File: src/rtl/event_recorder_if.sv
// Event record stream from the recorder to an off-block logger or trace buffer.
// A record transfers on a rising clk edge where evt_valid && evt_ready; while evt_valid is high
// and evt_ready is low, every evt_* payload field holds steady.
interface event_recorder_if #(
  parameter int DATA_WIDTH = 8,
  parameter int TS_WIDTH   = 32
);
  logic                  evt_valid;
  logic                  evt_ready;
  logic [2:0]            evt_level;
  logic                  evt_topic;
  logic [TS_WIDTH-1:0]   evt_time;
  logic [15:0]           evt_count;
  logic [DATA_WIDTH-1:0] evt_data;

  modport master (
    output evt_valid, evt_level, evt_topic, evt_time, evt_count, evt_data,
    input  evt_ready
  );

  modport slave (
    input  evt_valid, evt_level, evt_topic, evt_time, evt_count, evt_data,
    output evt_ready
  );
endinterface

File: src/rtl/event_recorder.sv
// Hardware event recorder: a stability checker and a bounded-latency observer emit timestamped
// INFO/ERROR records into a small FIFO that drains over a valid/ready stream.
module event_recorder #(
  parameter int DATA_WIDTH = 8,
  parameter int TS_WIDTH   = 32,
  parameter int FIFO_DEPTH = 8
) (
  input  logic                  clk,
  input  logic                  rst_n,
  input  logic                  stbl_flag,
  input  logic [DATA_WIDTH-1:0] stbl_data,
  input  logic                  obs_start,
  input  logic                  obs_flag,
  input  logic [15:0]           obs_limit,
  event_recorder_if.master      evt,
  output logic [15:0]           dropped,
  output logic [1:0]            dbg_stbl_state,
  output logic                  dbg_obs_state
);

  localparam int AW = $clog2(FIFO_DEPTH);
  localparam int CW = AW + 1;
  localparam logic [2:0] LVL_INFO  = 3'd2;
  localparam logic [2:0] LVL_ERROR = 3'd4;

  typedef struct packed {
    logic [2:0]            level;
    logic                  topic;
    logic [TS_WIDTH-1:0]   ts;
    logic [15:0]           count;
    logic [DATA_WIDTH-1:0] data;
  } rec_t;

  typedef enum logic [1:0] {S_IDLE = 2'd0, S_TRACK = 2'd1, S_BROKEN = 2'd2} stbl_state_t;
  typedef enum logic {O_IDLE = 1'b0, O_WAIT = 1'b1} obs_state_t;

  logic [TS_WIDTH-1:0]   ts;
  stbl_state_t           stbl_state;
  logic [DATA_WIDTH-1:0] stbl_latch;
  logic [15:0]           stbl_cnt;
  obs_state_t            obs_state;
  logic [15:0]           obs_lim;
  logic [15:0]           obs_cnt;
  logic [15:0]           obs_cnt_inc;

  logic stbl_push, obs_push;
  rec_t stbl_rec, obs_rec;

  rec_t           mem [FIFO_DEPTH];
  logic [AW-1:0]  wr_ptr, rd_ptr, obs_wr_ptr;
  logic [CW-1:0]  fill, free;
  logic           not_empty, pop, acc_stbl, acc_obs;
  logic [1:0]     n_drop;
  logic [16:0]    drop_sum;
  rec_t           head;

  assign obs_cnt_inc = obs_cnt + 16'd1;

  always_comb begin
    stbl_push = 1'b0;
    stbl_rec  = '0;
    if (stbl_state == S_TRACK) begin
      if (!stbl_flag) begin
        stbl_push = 1'b1;
        stbl_rec  = '{level: LVL_INFO, topic: 1'b0, ts: ts, count: stbl_cnt, data: stbl_latch};
      end else if (stbl_data != stbl_latch) begin
        stbl_push = 1'b1;
        stbl_rec  = '{level: LVL_ERROR, topic: 1'b0, ts: ts, count: stbl_cnt, data: stbl_data};
      end
    end
  end

  // A budget of 1 expires in the start cycle itself, so it never enters WAIT.
  always_comb begin
    obs_push = 1'b0;
    obs_rec  = '0;
    if (obs_state == O_IDLE) begin
      if (obs_start) begin
        if (obs_limit == 16'd0) begin
          obs_push = 1'b1;
          obs_rec  = '{level: LVL_ERROR, topic: 1'b1, ts: ts, count: 16'd0, data: '0};
        end else if (obs_flag) begin
          obs_push = 1'b1;
          obs_rec  = '{level: LVL_INFO, topic: 1'b1, ts: ts, count: 16'd0, data: '0};
        end else if (obs_limit == 16'd1) begin
          obs_push = 1'b1;
          obs_rec  = '{level: LVL_ERROR, topic: 1'b1, ts: ts, count: obs_limit, data: '0};
        end
      end
    end else begin
      if (obs_flag) begin
        obs_push = 1'b1;
        obs_rec  = '{level: LVL_INFO, topic: 1'b1, ts: ts, count: obs_cnt, data: '0};
      end else if (obs_cnt_inc == obs_lim) begin
        obs_push = 1'b1;
        obs_rec  = '{level: LVL_ERROR, topic: 1'b1, ts: ts, count: obs_lim, data: '0};
      end
    end
  end

  always_ff @(posedge clk or negedge rst_n) begin
    if (!rst_n) begin
      stbl_state <= S_IDLE;
      stbl_latch <= '0;
      stbl_cnt   <= '0;
    end else begin
      case (stbl_state)
        S_IDLE: if (stbl_flag) begin
          stbl_latch <= stbl_data;
          stbl_cnt   <= 16'd1;
          stbl_state <= S_TRACK;
        end
        S_TRACK: begin
          if (!stbl_flag)                   stbl_state <= S_IDLE;
          else if (stbl_data != stbl_latch) stbl_state <= S_BROKEN;
          else if (stbl_cnt != 16'hFFFF)    stbl_cnt   <= stbl_cnt + 16'd1;
        end
        S_BROKEN: if (!stbl_flag) stbl_state <= S_IDLE;
        default: stbl_state <= S_IDLE;
      endcase
    end
  end

  always_ff @(posedge clk or negedge rst_n) begin
    if (!rst_n) begin
      obs_state <= O_IDLE;
      obs_lim   <= '0;
      obs_cnt   <= '0;
    end else begin
      case (obs_state)
        O_IDLE: if (obs_start && obs_limit != 16'd0 && !obs_flag) begin
          obs_lim <= obs_limit;
          obs_cnt <= 16'd1;
          if (obs_limit != 16'd1) obs_state <= O_WAIT;
        end
        O_WAIT: begin
          if (obs_flag) begin
            obs_state <= O_IDLE;
          end else begin
            obs_cnt <= obs_cnt_inc;
            if (obs_cnt_inc == obs_lim) obs_state <= O_IDLE;
          end
        end
        default: obs_state <= O_IDLE;
      endcase
    end
  end

  // Space is judged before this cycle's pop, so a full FIFO drops even while draining.
  assign not_empty  = (fill != '0);
  assign pop        = not_empty && evt.evt_ready;
  assign free       = CW'(FIFO_DEPTH) - fill;
  assign acc_stbl   = stbl_push && (free != '0);
  assign acc_obs    = obs_push && (free > CW'(acc_stbl));
  assign obs_wr_ptr = wr_ptr + AW'(acc_stbl);
  assign n_drop     = {1'b0, stbl_push & ~acc_stbl} + {1'b0, obs_push & ~acc_obs};
  assign drop_sum   = {1'b0, dropped} + {15'd0, n_drop};

  always_ff @(posedge clk or negedge rst_n) begin
    if (!rst_n) begin
      ts      <= '0;
      fill    <= '0;
      wr_ptr  <= '0;
      rd_ptr  <= '0;
      dropped <= '0;
    end else begin
      ts      <= ts + 1'b1;
      fill    <= fill + CW'(acc_stbl) + CW'(acc_obs) - CW'(pop);
      wr_ptr  <= wr_ptr + AW'(acc_stbl) + AW'(acc_obs);
      rd_ptr  <= rd_ptr + AW'(pop);
      dropped <= drop_sum[16] ? 16'hFFFF : drop_sum[15:0];
    end
  end

  always_ff @(posedge clk) begin
    if (acc_stbl) mem[wr_ptr]     <= stbl_rec;
    if (acc_obs)  mem[obs_wr_ptr] <= obs_rec;
  end

  assign head          = mem[rd_ptr];
  assign evt.evt_valid = not_empty;
  assign evt.evt_level = not_empty ? head.level : 3'd0;
  assign evt.evt_topic = not_empty ? head.topic : 1'b0;
  assign evt.evt_time  = not_empty ? head.ts    : '0;
  assign evt.evt_count = not_empty ? head.count : 16'd0;
  assign evt.evt_data  = not_empty ? head.data  : '0;

  assign dbg_stbl_state = stbl_state;
  assign dbg_obs_state  = obs_state;

endmodule

File: src/flat_wrapper.sv
// flat-port wrapper written by rule: the top's interface ports become plain ports
module event_recorder_flat 
#(
  parameter int DATA_WIDTH = 8,
  parameter int TS_WIDTH   = 32,
  parameter int FIFO_DEPTH = 8
)
  (clk, rst_n, stbl_flag, stbl_data, obs_start, obs_flag, obs_limit, dropped, dbg_stbl_state, dbg_obs_state, evt_evt_valid, evt_evt_level, evt_evt_topic, evt_evt_time, evt_evt_count, evt_evt_data, evt_evt_ready);
  event_recorder_if #(.DATA_WIDTH(DATA_WIDTH), .TS_WIDTH(TS_WIDTH)) evt_i ();
  input  logic clk;
  input  logic rst_n;
  input  logic stbl_flag;
  input  logic [DATA_WIDTH-1:0] stbl_data;
  input  logic obs_start;
  input  logic obs_flag;
  input  logic [15:0] obs_limit;
  output logic [15:0] dropped;
  output logic [1:0] dbg_stbl_state;
  output logic dbg_obs_state;
  output wire logic [$bits(evt_i.evt_valid)-1:0] evt_evt_valid;
  output wire logic [$bits(evt_i.evt_level)-1:0] evt_evt_level;
  output wire logic [$bits(evt_i.evt_topic)-1:0] evt_evt_topic;
  output wire logic [$bits(evt_i.evt_time)-1:0] evt_evt_time;
  output wire logic [$bits(evt_i.evt_count)-1:0] evt_evt_count;
  output wire logic [$bits(evt_i.evt_data)-1:0] evt_evt_data;
  input wire logic [$bits(evt_i.evt_ready)-1:0] evt_evt_ready;
  assign evt_evt_valid = evt_i.evt_valid;
  assign evt_evt_level = evt_i.evt_level;
  assign evt_evt_topic = evt_i.evt_topic;
  assign evt_evt_time = evt_i.evt_time;
  assign evt_evt_count = evt_i.evt_count;
  assign evt_evt_data = evt_i.evt_data;
  assign evt_i.evt_ready = evt_evt_ready;
  event_recorder #(.DATA_WIDTH(DATA_WIDTH), .TS_WIDTH(TS_WIDTH), .FIFO_DEPTH(FIFO_DEPTH)) u_core (.clk(clk), .rst_n(rst_n), .stbl_flag(stbl_flag), .stbl_data(stbl_data), .obs_start(obs_start), .obs_flag(obs_flag), .obs_limit(obs_limit), .evt(evt_i), .dropped(dropped), .dbg_stbl_state(dbg_stbl_state), .dbg_obs_state(dbg_obs_state));
endmodule
File: config.mk
export PLATFORM = ihp-sg13g2
export DESIGN_NAME = event_recorder_flat
export DESIGN_NICKNAME = d
export VERILOG_FILES = /design/src/rtl/event_recorder_if.sv /design/src/rtl/event_recorder.sv /design/src/flat_wrapper.sv
export SDC_FILE = /design/constraint.sdc
export NUM_CORES = 1
export LEC_CHECK = 0
export BUFFER_PORTS_ARGS = -buffer_cell sg13g2_buf_2
export CORE_MARGIN = 20
export CORE_UTILIZATION = 50
export DETAILED_ROUTE_END_ITERATION = 10
export GPL_TIMING_DRIVEN = 0
export PLACE_DENSITY = 0.69
export REMOVE_ABC_BUFFERS = 1
export SYNTH_ARGS = -nofsm -noshare
export SYNTH_HDL_FRONTEND = slang
export SYNTH_SLANG_ARGS = --single-unit
File: constraint.sdc
create_clock -name clk -period 2.6 [get_ports clk]
set_input_delay 0 -clock clk [delete_from_list [all_inputs] [get_ports clk]]
set_output_delay 0 -clock clk [all_outputs]
set_load 0.1 [all_outputs]
==> summary.md, run 1 <==
| Metric | Value |
|---|---|
| Least-Margin Pin Slew | `0.6013 ns` |
| Drt initial violations | `1667` |
| Metal2 Use GR | `27.68%` |
| Max Slew Vio Count | `0` |
| Placed Cells incl. Taps | `3338` |
| Gr usage total | `11.50%` |
| Leakage | `3193 nW` |
| Most frequent cells in the layout | `dfrbpq_1, tiehi, buf_1` |
| Number of global-route vias before repair | `23520` |
| Worst slew margin | `76.02%` |
| Min Hold Slack | `0.07836 ns` |
| Cts bufs inserted | `91` |
| Crit end category | `register` |
| Worst Path Arrival | `2.77 ns` |
| Row count | `87` |
| Fin area | `65900 um2` |
| Worst-path cell chain | `xnor2_1 > nand4_1 > buf_4 > o21ai_1 > buf_1 > buf_1 > buf_1 > buf_1 > buf_1 > buf_1 > buf_1 > buf_1 > buf_1 > buf_1 > buf_1 > buf_2 > and2_2 > o21ai_1 > and4_2 > buf_4 > buf_8 > buf_16 > buf_16 > mux2_1` |
| Antenna diode count | `0` |
| Power, Total | `34.10 mW` |
| Hold Crit Class | `in2reg` |
| Later-pin clock latency in the skew report | `0.34 ns` |
| Vias | `23830` |
| DIE WIDTH | `372.6 um` |
| Status | `complete, but fails checks` |
| Grt total ovfl | `0` |
| CP max stage delay | `0.20 ns` |
| Final ANT Viol Nets | `0` |
| Seq/Total Area, Yosys | `52.18%` |
| Die H | `372.6 um` |
| Clock sink total | `589` |
| First-pass GRT wire length | `183900 um` |
| Gate Count Post-Synth | `2775` |
| Max Fclk | `0.3905 GHz` |
| Pin count of the biggest net entering global routing | `17` |
| Fin crit share | `98.49%` |
| Metal3 Usage GRT | `18.32%` |
| Die ar. | `138800 um2` |
| Clk slew on worst S/H paths | `0.03 ns` |
| Wire per inst | `35.09 um` |
| Core Area | `109200 um2` |
| # fillers | `5233` |
| CP max stage cell | `dfrbpq_2` |
| Clock buffer depth | `3` |
| Worst Path Max Fanout | `8` |
| Nets | `3630` |
| Final Hold Viols | `0` |
| GRT busiest layer | `Metal2` |
| Final Setup Violations | `0` |
| IO Pins | `110` |
| Non-filler cells, final | `3605` |
| Peak VDD IR | `11.02 mV` |
| P&R area growth vs syn | `19.18%` |
| Layout cell share with drive strength beyond 1 | `11.82%` |
| Initial antenna violation count | `0` |
| Starting Density | `50.62%` |
| Most common cell after layout, fill and taps aside | `dfrbpq_1` |
| Hpwl dp | `90500 um` |
| Dpl cell area | `58290 um2` |
| CTS tree | `done` |
| Htree depth | `4` |
| Max cap viols | `0` |
| Post-DR vias/cell | `6.609` |
| Count of different cell masters after synthesis | `37` |
| Pre-antenna DRT Iters | `5` |
| Gpl congestion | `0.4985` |
| Main synth FF type | `dfrbpq_1` |
| Yosys reg bits | `589` |
| WL final | `126500 um` |
| Worst EP required | `2.81 ns` |
| Yosys warns | `1` |
| Pwr Density | `517.4 nW/um2` |
| Violated checks | `fanout limit` |
| Final routed DRC violation total | `0` |
| Syn Area/Cell | `19.93 um2` |
| Tapcell Cnt | `0` |
| Max-fanout violation count | `1` |
| Period minus WS final | `2.561 ns` |
| Clk_skew | `0.01130 ns` |
| Root Driver | `buf_16` |
| Setup CP Type | `reg2reg` |
| Setup tns final | `0 ns` |
| I/O Buffers | `108` |
| Cell mode on critical path | `buf_1` |
| Worst Setup Start Kind | `register` |
| Metal4 usage | `0.9102%` |
| Cell area after synthesis | `55300 um2` |
cells in the mapped netlist, types with 38 or more instances:
| cell type | number | area (um2) |
|---|---|---|
| a21oi_1 | 117 | 1061 |
| mux2_1 | 279 | 5062 |
| and2_1 | 38 | 344.7 |
| nor2_1 | 137 | 994.3 |
| buf_4 | 41 | 595.1 |
| inv_1 | 147 | 800.2 |
| buf_1 | 194 | 1408 |
| nand2_1 | 245 | 1778 |
| a22oi_1 | 154 | 1671 |
| buf_8 | 44 | 1038 |
| o21ai_1 | 231 | 2096 |
| xnor2_1 | 54 | 783.8 |
| buf_2 | 68 | 616.9 |
| nand2b_1 | 82 | 743.9 |
| mux4_1 | 118 | 4496 |
| dfrbpq_1 | 589 | 28850 |
area by class of cell:
cell class / count / area (um2) / share of cell area [%]
clock buffer: 98 / 4424 / 6.712
inverter: 147 / 800.2 / 1.214
multi-input combinational: 1686 / 21910 / 33.24
sequential: 589 / 28870 / 43.81
tie: 473 / 3433 / 5.209
timing repair buffer: 612 / 6465 / 9.809
cell families (layout without fill, tap and decap cells):
logic type	Yosys count	count (layout)	share of synthesized area (%)
AO/OA/AOI/OAI	552	552	10.00
XOR/XNOR	69	69	1.811
buffers and inverters	498	857	8.391
flip-flops	589	589	52.18
multiplexers	397	397	17.29
other	2	473	0.02625
AND/OR/NAND/NOR	668	668	10.30
registers in the layout, indices dropped and copies added (netlist names):
register	count
u_core.dropped	16
u_core.wr_ptr	3
u_core.rd_ptr	3
u_core.stbl_cnt	16
u_core.ts	32
u_core.fill	4
u_core.obs_lim	16
u_core.obs_cnt	16
u_core.dbg_obs_state	1
u_core.dbg_stbl_state	2
u_core.stbl_latch	8
u_core.mem	472
path summary, 6_finish.rpt:
check,depth (start not counted),slack [ns],to,from
max,24,0.04,u_core.mem[3][47]$_DFFE_PP_,u_core.stbl_latch[5]$_DFFE_PN0P_
max in group asynchronous,6,1.31,u_core.obs_cnt[0]$_DFFE_PN0P_,rst_n
min in group asynchronous,2,0.12,u_core.ts[28]$_DFF_PN0_,rst_n
min reg2reg,2,0.29,u_core.mem[5][10]$_DFFE_PP_,u_core.mem[5][10]$_DFFE_PP_
max reg2reg,24,0.04,u_core.mem[3][47]$_DFFE_PP_,u_core.stbl_latch[5]$_DFFE_PN0P_
min,5,0.08,u_core.obs_cnt[13]$_DFFE_PN0P_,obs_flag
metrics by stage:
step / worst slack [ns] / utilization [%]
global placement: -5.309 / 51.14
global route: -0.04027 / 60.33
detailed placement: -1.862 / 53.36
floorplan: -1.988 / -
CTS: -0.005076 / 59.06
finish: 0.03932 / 60.33
per-layer routing:
layer,wire length (um),up-vias
Metal5,444,-
Metal4,9188,50
Metal3,54800,1131
Metal2,62060,11200
Metal1,-,11450
worst max-delay path: cells and delay by family, from the launching register on:
family / cells / cell delay, ns
xor gates and xnor gates: 1 / 0.10
and+or+nand+nor: 3 / 0.39
buffers and inverters: 17 / 1.42
muxes: 1 / 0.13
AOI/OAI and AO/OA: 2 / 0.20
DFF: 1 / 0.20
power breakdown:
part	internal [mW]	switching (mW)	total [mW]
clock	5.44	2.77	8.22
sequential	14.8	0.690	15.5
combinational	4.75	5.66	10.4
repair_timing:
item,CTS,global route
endpoints found under the hold margin,27,0
pin swaps,36,38
resized for setup,180,111
hold buffers,29,0
endpoints found under the setup margin,472,463
setup buffers,65,86
gates cloned,0,0
Note: power is estimated with default switching activity, not from simulation.
==> inputs of run 2 (changes only) <==
==> constraint.sdc (replaced) <==
create_clock -name clk -period 2.6 [get_ports clk]
set_input_delay 0.26 -clock clk [delete_from_list [all_inputs] [get_ports clk]]
set_output_delay 0.26 -clock clk [all_outputs]
set_load 0.1 [all_outputs]
==> run 2 against run 1 <==
  * The flow finishes with violations (fanout limit, setup timing)
  * Setup slack got worse by 0.046 ns
  * Cell area fell by 0.51%
  * Routed wire length barely moved
  * Total power rose by 0.12%
  * Register-to-register slack got worse by 0.05 ns
  * Sequential cell count did not move
  * Global-route usage barely moved
  * Largest cell class unchanged
==> summary.md, run 2 (same netlist as run 1, synthesis figures left out) <==
| Metric | Value |
|---|---|
| Nets | `3594` |
| Leakage | `3202 nW` |
| Post-DR vias/cell | `6.612` |
| Sequential Power Share | `45.3%` |
| Final Hold Viols | `0` |
| Final Setup Violations | `2` |
| Max Fclk | `0.3837 GHz` |
| Clk slew on worst S/H paths | `0.02 ns` |
| Cells on worst reg2reg path | `24` |
| IO Pins | `110` |
| Max cap viols | `0` |
| Final WS setup | `-0.006470 ns` |
| RSZ-0062 raised after global routing | `true` |
| Antenna diode count | `0` |
| Final ANT Viol Nets | `0` |
| Worst slew margin | `75.86%` |
| Wire per inst | `35.41 um` |
| Initial antenna violation count | `0` |
| WL final | `126400 um` |
| Gr usage total | `11.48%` |
| Row count | `87` |
| Most common cell after layout, fill and taps aside | `dfrbpq_1` |
| Logic gate share of total power | `30.6%` |
| Crit. Startpoint | `u_core.stbl_latch[5]$_DFFE_PN0P_` |
| Sw Ratio | `26.81%` |
| DIE WIDTH | `372.6 um` |
| Htree depth | `4` |
| Fin area | `65570 um2` |
| Min Hold Slack | `0.1259 ns` |
| P&R area growth vs syn | `18.57%` |
| Final core occ | `60.03%` |
| Setup CP Type | `reg2reg` |
| Number of global-route vias before repair | `23400` |
| Least-Margin Pin Slew | `0.6053 ns` |
| Fin crit share | `100.2%` |
| Worst Path Max Fanout | `8` |
| Psw | `9.152 mW` |
| Int Power | `24.99 mW` |
| Starting Density | `50.62%` |
| Die H | `372.6 um` |
| Later-pin clock latency in the skew report | `0.34 ns` |
| CP Capture Point | `u_core.mem[7][3]$_SDFFE_PP0P_` |
| Final routed DRC violation total | `0` |
| Routed wl Metal4 | `9042 um` |
| Clock power share | `24.1%` |
| Pin count of the biggest net entering global routing | `17` |
| Clock buffer depth | `3` |
| Violated checks | `fanout limit, setup timing` |
| Period minus WS final | `2.606 ns` |
| Root Driver | `buf_16` |
| DRT Metal2 WL | `61990 um` |
| R2R setup slack | `-0.006 ns` |
| Top reg by flops | `u_core.mem` |
| Core Area | `109200 um2` |
| Grt total ovfl | `0` |
| Worst Setup Start Kind | `register` |
| Tapcell Cnt | `0` |
| Metal3 Routed Length | `54970 um` |
| First-pass GRT wire length | `183600 um` |
| Dpl cell area | `58290 um2` |
| Pwr Density | `520.7 nW/um2` |
| Worst EP required | `2.81 ns` |
| Vias | `23600` |
| Number of flip-flops in the largest register | `472` |
| Peak VDD IR | `13.66 mV` |
| Max-fanout violation count | `1` |
| Clk_skew | `0.01354 ns` |
| Die ar. | `138800 um2` |
| Layout cell share with drive strength beyond 1 | `12.83%` |
| Status | `complete, but fails checks` |
| Crit end category | `register` |
| CTS tree | `done` |
| Most frequent cells in the layout | `dfrbpq_1, tiehi, buf_1` |
| Clock sink total | `589` |
| Drt initial violations | `1533` |
| FF-to-FF Start | `u_core.stbl_latch[5]$_DFFE_PN0P_` |
| Biggest registers after layout | `u_core.mem x472, u_core.ts x32` |
| I/O Buffers | `108` |
| Gpl congestion | `0.4985` |
| Hpwl dp | `90500 um` |
| Worst Path Arrival | `2.82 ns` |
| Pre-antenna DRT Iters | `7` |
| Hold depth | `2` |
| R2r endpoint | `u_core.mem[7][3]$_SDFFE_PP0P_` |
| Max Slew Vio Count | `0` |
| Cts bufs inserted | `91` |
| Hold Crit Class | `in2reg` |
## run 2: cell types whose count changed in the layout (fill, tap and decap cells not counted)
cell / change
dfrbpq_1: -2
nor3_2: +1
buf_2: +21
nor3_1: -1
nor2_1: -1
nor2_2: +1
buf_1: -33
buf_8: +3
dfrbpq_2: +2
a21oi_2: +2
buf_16: +2
a21oi_1: -2
dlygate4sd3_1: -29
## run 2: metal layers
layer   up-vias  global-route usage, %  part of all wire [%]
Metal1    11380                      -                     -
Metal5        -                0.04430                  0.29
Metal4       42                 0.9589                   7.2
Metal2    11090                  27.58                    49
Metal3     1077                  18.32                    43
## run 2: critical path: stages, from the launching register on
cell and delay [ns]:
dfrbpq_2 0.20, xnor2_1 0.09, nand4_1 0.13, buf_4 0.12, o21ai_1 0.15, buf_2 0.14
buf_2 0.08, a21oi_2 0.09, buf_8 0.10, nand4_1 0.07, buf_1 0.10, buf_1 0.08
buf_1 0.08, buf_1 0.07, buf_1 0.08, buf_1 0.08, buf_1 0.08, buf_1 0.07
buf_1 0.06, buf_1 0.07, buf_1 0.16, buf_2 0.19, nor2_1 0.06, a21oi_1 0.08
nor2_1 0.04
## run 2: metrics by stage
| stage | setup TNS, ns | power, mW | setup slack, ns | std cells |
|---|---|---|---|---|
| detailed placement | -445.02 | 25.12 | -1.862 | 3338 |
| finish | -0.01019 | 34.14 | -0.006470 | 3569 |
| global route | -1.446 | 35.12 | -0.09900 | 3569 |
| floorplan | -530.82 | 23.55 | -2.248 | 2895 |
| CTS | 0 | 33.64 | 0.002581 | 3496 |
| global placement | -1772.20 | 25.42 | -5.309 | 3003 |
## run 2: area by class of cell
cell class / instances / area (um2)
repair buffers: 576 / 6104
flip-flops and latches: 589 / 28880
inverters: 147 / 800.2
tie cells: 473 / 3433
fillers: 5275 / 43670
clock buffers: 98 / 4424
multi-input cells: 1686 / 21930
## run 2: worst min-delay path by stage
| stage | from | to | slack, ns |
|---|---|---|---|
| 6_report | obs_limit[10] | u_core.obs_lim[10]$_DFFE_PN0P_ | 0.13 |
| 2_1_floorplan | u_core.mem[4][24]$_DFFE_PP_ | u_core.mem[4][24]$_DFFE_PP_ | 0.26 |
| 4_1_cts | obs_limit[1] | u_core.obs_lim[1]$_DFFE_PN0P_ | 0.08 |
| 5_1_grt | stbl_data[6] | u_core.stbl_latch[6]$_DFFE_PN0P_ | 0.07 |
| 3_5_place_dp | u_core.mem[4][24]$_DFFE_PP_ | u_core.mem[4][24]$_DFFE_PP_ | 0.28 |
| 3_3_place_gp | u_core.mem[5][39]$_DFFE_PP_ | u_core.mem[5][39]$_DFFE_PP_ | 0.27 |
## run 2: timing repair
item                                    4_1_cts  5_1_grt
endpoints found under the setup margin      501      492
setup buffers                                67       79
gates resized for setup                     196      145
pin swaps                                    37       40
hold buffers                                  0        0
## run 2: power groups by stage
stage	registers, mW	clock network [mW]	logic (mW)
floorplan	16.0	0	7.59
global placement	16.1	0	9.30
detailed placement	15.5	0	9.59
CTS	15.4	8.23	9.97
global route	15.6	8.56	11.0
finish	15.5	8.22	10.4
==> inputs of run 3 (changes only) <==
- ABC_CLOCK_PERIOD_IN_PS: default -> 2400
- CORE_MARGIN: 20 -> default
- clock period: 2.6 -> 2.4 ns (I/O delays scaled with it)
==> run 3 against run 2 <==
  * The flow still finishes with violations (fanout limit, setup timing)
  * Sequential cell count unchanged
  * Routed wire length increased by 3.4%
  * Sequential share of layout area decreased by 1.7 points
  * Cell area increased by 4.0%
  * Setup slack got worse by 0.093 ns
  * Die area decreased by 2.7%
  * Clock skew about the same
  * Largest power group unchanged
  * Highest routed layer unchanged
==> summary.md, run 3 (same netlist as run 1, synthesis figures left out) <==
| Metric | Value |
|---|---|
| Status | `complete, but fails checks` |
| Violated checks | `fanout limit, setup timing` |
| Final Hold Viols | `0` |
| # fillers | `5016` |
| Crit end category | `register` |
| Row count | `87` |
| Gpl congestion | `0.4992` |
| Most frequent cells in the layout | `dfrbpq_1, tiehi, buf_1` |
| Period minus WS final | `2.499 ns` |
| Cts bufs inserted | `91` |
| Clk slew on worst S/H paths | `0.02 ns` |
| Clock buffer depth | `3` |
| Peak VDD IR | `15.33 mV` |
| Max Slew Vio Count | `0` |
| Final WS setup | `-0.09905 ns` |
| Grt total ovfl | `0` |
| Area of the multi-input gates | `21970 um2` |
| Htree depth | `4` |
| Worst EP required | `2.61 ns` |
| P&R area growth vs syn | `23.32%` |
| Antenna diode count | `0` |
| CTS tree | `done` |
| Clock sink total | `589` |
| Min Hold Slack | `0.1030 ns` |
| Fin crit share | `104.1%` |
| DIE WIDTH | `367.6 um` |
| Initial antenna violation count | `0` |
| Non-filler cells, final | `3656` |
| Power, Total | `38.14 mW` |
| Worst slew margin | `79.79%` |
| I/O Buffers | `108` |
| Final routed DRC violation total | `0` |
| Pre-antenna DRT Iters | `5` |
| Core Area | `109200 um2` |
| Metal3 Usage GRT | `18.51%` |
| Metal4 usage | `0.6880%` |
| Most common cell after layout, fill and taps aside | `dfrbpq_1` |
| IO Pins | `110` |
| Worst Path Arrival | `2.71 ns` |
| Starting Density | `50.62%` |
| Worst Path Max Fanout | `4` |
| Fin area | `68200 um2` |
| Biggest registers after layout | `u_core.mem x472, u_core.ts x32` |
| Drt initial violations | `1751` |
| Clk_skew | `0.01403 ns` |
| Least-Margin Pin Slew | `0.5069 ns` |
| Pwr Density | `559.2 nW/um2` |
| Die H | `367.6 um` |
| Die ar. | `135100 um2` |
| Number of flip-flops in the largest register | `472` |
| Storage element area | `28880 um2` |
| Max Fclk | `0.4002 GHz` |
| Nets | `3681` |
| Worst Setup Start Kind | `register` |
| Hpwl dp | `90990 um` |
| Max cap viols | `0` |
| Vias | `24170` |
| Gr usage total | `11.91%` |
| Top reg by flops | `u_core.mem` |
| Dpl cell area | `58340 um2` |
| GRT busiest layer | `Metal2` |
| First-pass GRT wire length | `186700 um` |
| Tapcell Cnt | `0` |
| Max-fanout violation count | `1` |
| Setup WS pre-CTS | `-2.308 ns` |
| Number of global-route vias before repair | `23690` |
| Root Driver | `buf_16` |
| RSZ-0062 raised after global routing | `true` |
| WL final | `130700 um` |
| Later-pin clock latency in the skew report | `0.34 ns` |
| R2R setup slack | `-0.1 ns` |
| Final ANT Viol Nets | `0` |
| Wire per inst | `35.76 um` |
| Final Setup Violations | `144` |
| Metal2 Use GR | `29.56%` |
| Pin count of the biggest net entering global routing | `17` |
| Hold Crit Class | `in2reg` |
| Setup CP Type | `reg2reg` |
| Hold_buf cts | `0` |
| Leakage | `3133 nW` |
| Placed Cells incl. Taps | `3345` |
| Post-DR vias/cell | `6.611` |
| Layout cell share with drive strength beyond 1 | `14.82%` |
==> run 3: cell count changes in the layout (fill, tap and decap cells not counted), moves of 3 or more <==
cell / previous run / this run
buf_16: 103 / 140
buf_8: 63 / 94
buf_1: 279 / 297
nand2_1: 242 / 233
nand2_2: 3 / 12
buf_4: 49 / 56
buf_2: 180 / 174
dfrbpq_1: 576 / 573
dfrbpq_2: 13 / 16
==> run 3: power by group <==
group | switching [mW] | total, mW | internal [mW]
Sequential | 0.788 | 16.8 | 16.0
Combinational | 6.38 | 12.4 | 5.99
Clock | 3.06 | 8.96 | 5.90
Total | 10.2 | 38.1 | 27.9
==> run 3: metal layers <==
layer   wire length, um  part of all wire (%)
Metal5              275                  0.21
Metal3            55130                    42
Metal2            66180                    51
Metal4             9141                   7.0
==> run 3: path summary, 6_finish.rpt <==
path                                             startpoint                             to  cells after the start
hold reg to reg                 u_core.mem[4][24]$_DFFE_PP_    u_core.mem[4][24]$_DFFE_PP_                      2
setup reg to reg           u_core.stbl_latch[2]$_DFFE_PN0P_    u_core.mem[0][33]$_DFFE_PP_                     18
setup / recovery           u_core.stbl_latch[2]$_DFFE_PN0P_    u_core.mem[0][33]$_DFFE_PP_                     18
min in group asynchronous                             rst_n        u_core.ts[30]$_DFF_PN0_                      2
hold / removal                                 obs_limit[1]  u_core.obs_lim[1]$_DFFE_PN0P_                      2
max in group asynchronous                             rst_n        u_core.ts[11]$_DFF_PN0_                      5
==> run 3: final cells by class <==
cell class / instances / area share, %
clock buffers: 98 / 6.486
inverters: 147 / 1.173
multi-input cells: 1686 / 32.21
flip-flops and latches: 589 / 42.35
tie cells: 473 / 5.034
repair buffers: 663 / 12.74
==> run 3: worst max-delay path, stage by stage, from the launching register on <==
cell and delay [ns]:
dfrbpq_1 0.20, xnor2_1 0.11, nand4_1 0.13, buf_4 0.12, o21ai_1 0.16, buf_2 0.13
buf_8 0.07, a21oi_2 0.07, buf_8 0.09, or3_1 0.14, o21ai_1 0.20, buf_4 0.18
and2_2 0.12, buf_8 0.08, or2_2 0.11, buf_8 0.11, buf_1 0.10, buf_8 0.09
mux2_1 0.15
==> run 3: what timing repair did <==
action,CTS,global route
pin swaps,58,43
endpoints found under the setup margin,559,539
cloned,0,0
resized for setup,339,206
setup buffers,125,131
==> run 3: per-stage QoR <==
step / setup TNS, ns / utilization [%]
after global placement: -1849.64 / 51.14
after detailed placement: -558.61 / 53.41
after CTS: -0.3087 / 59.92
final: -6.506 / 62.43
after global routing: -33.82 / 62.43
after floorplan: -629.00 / -
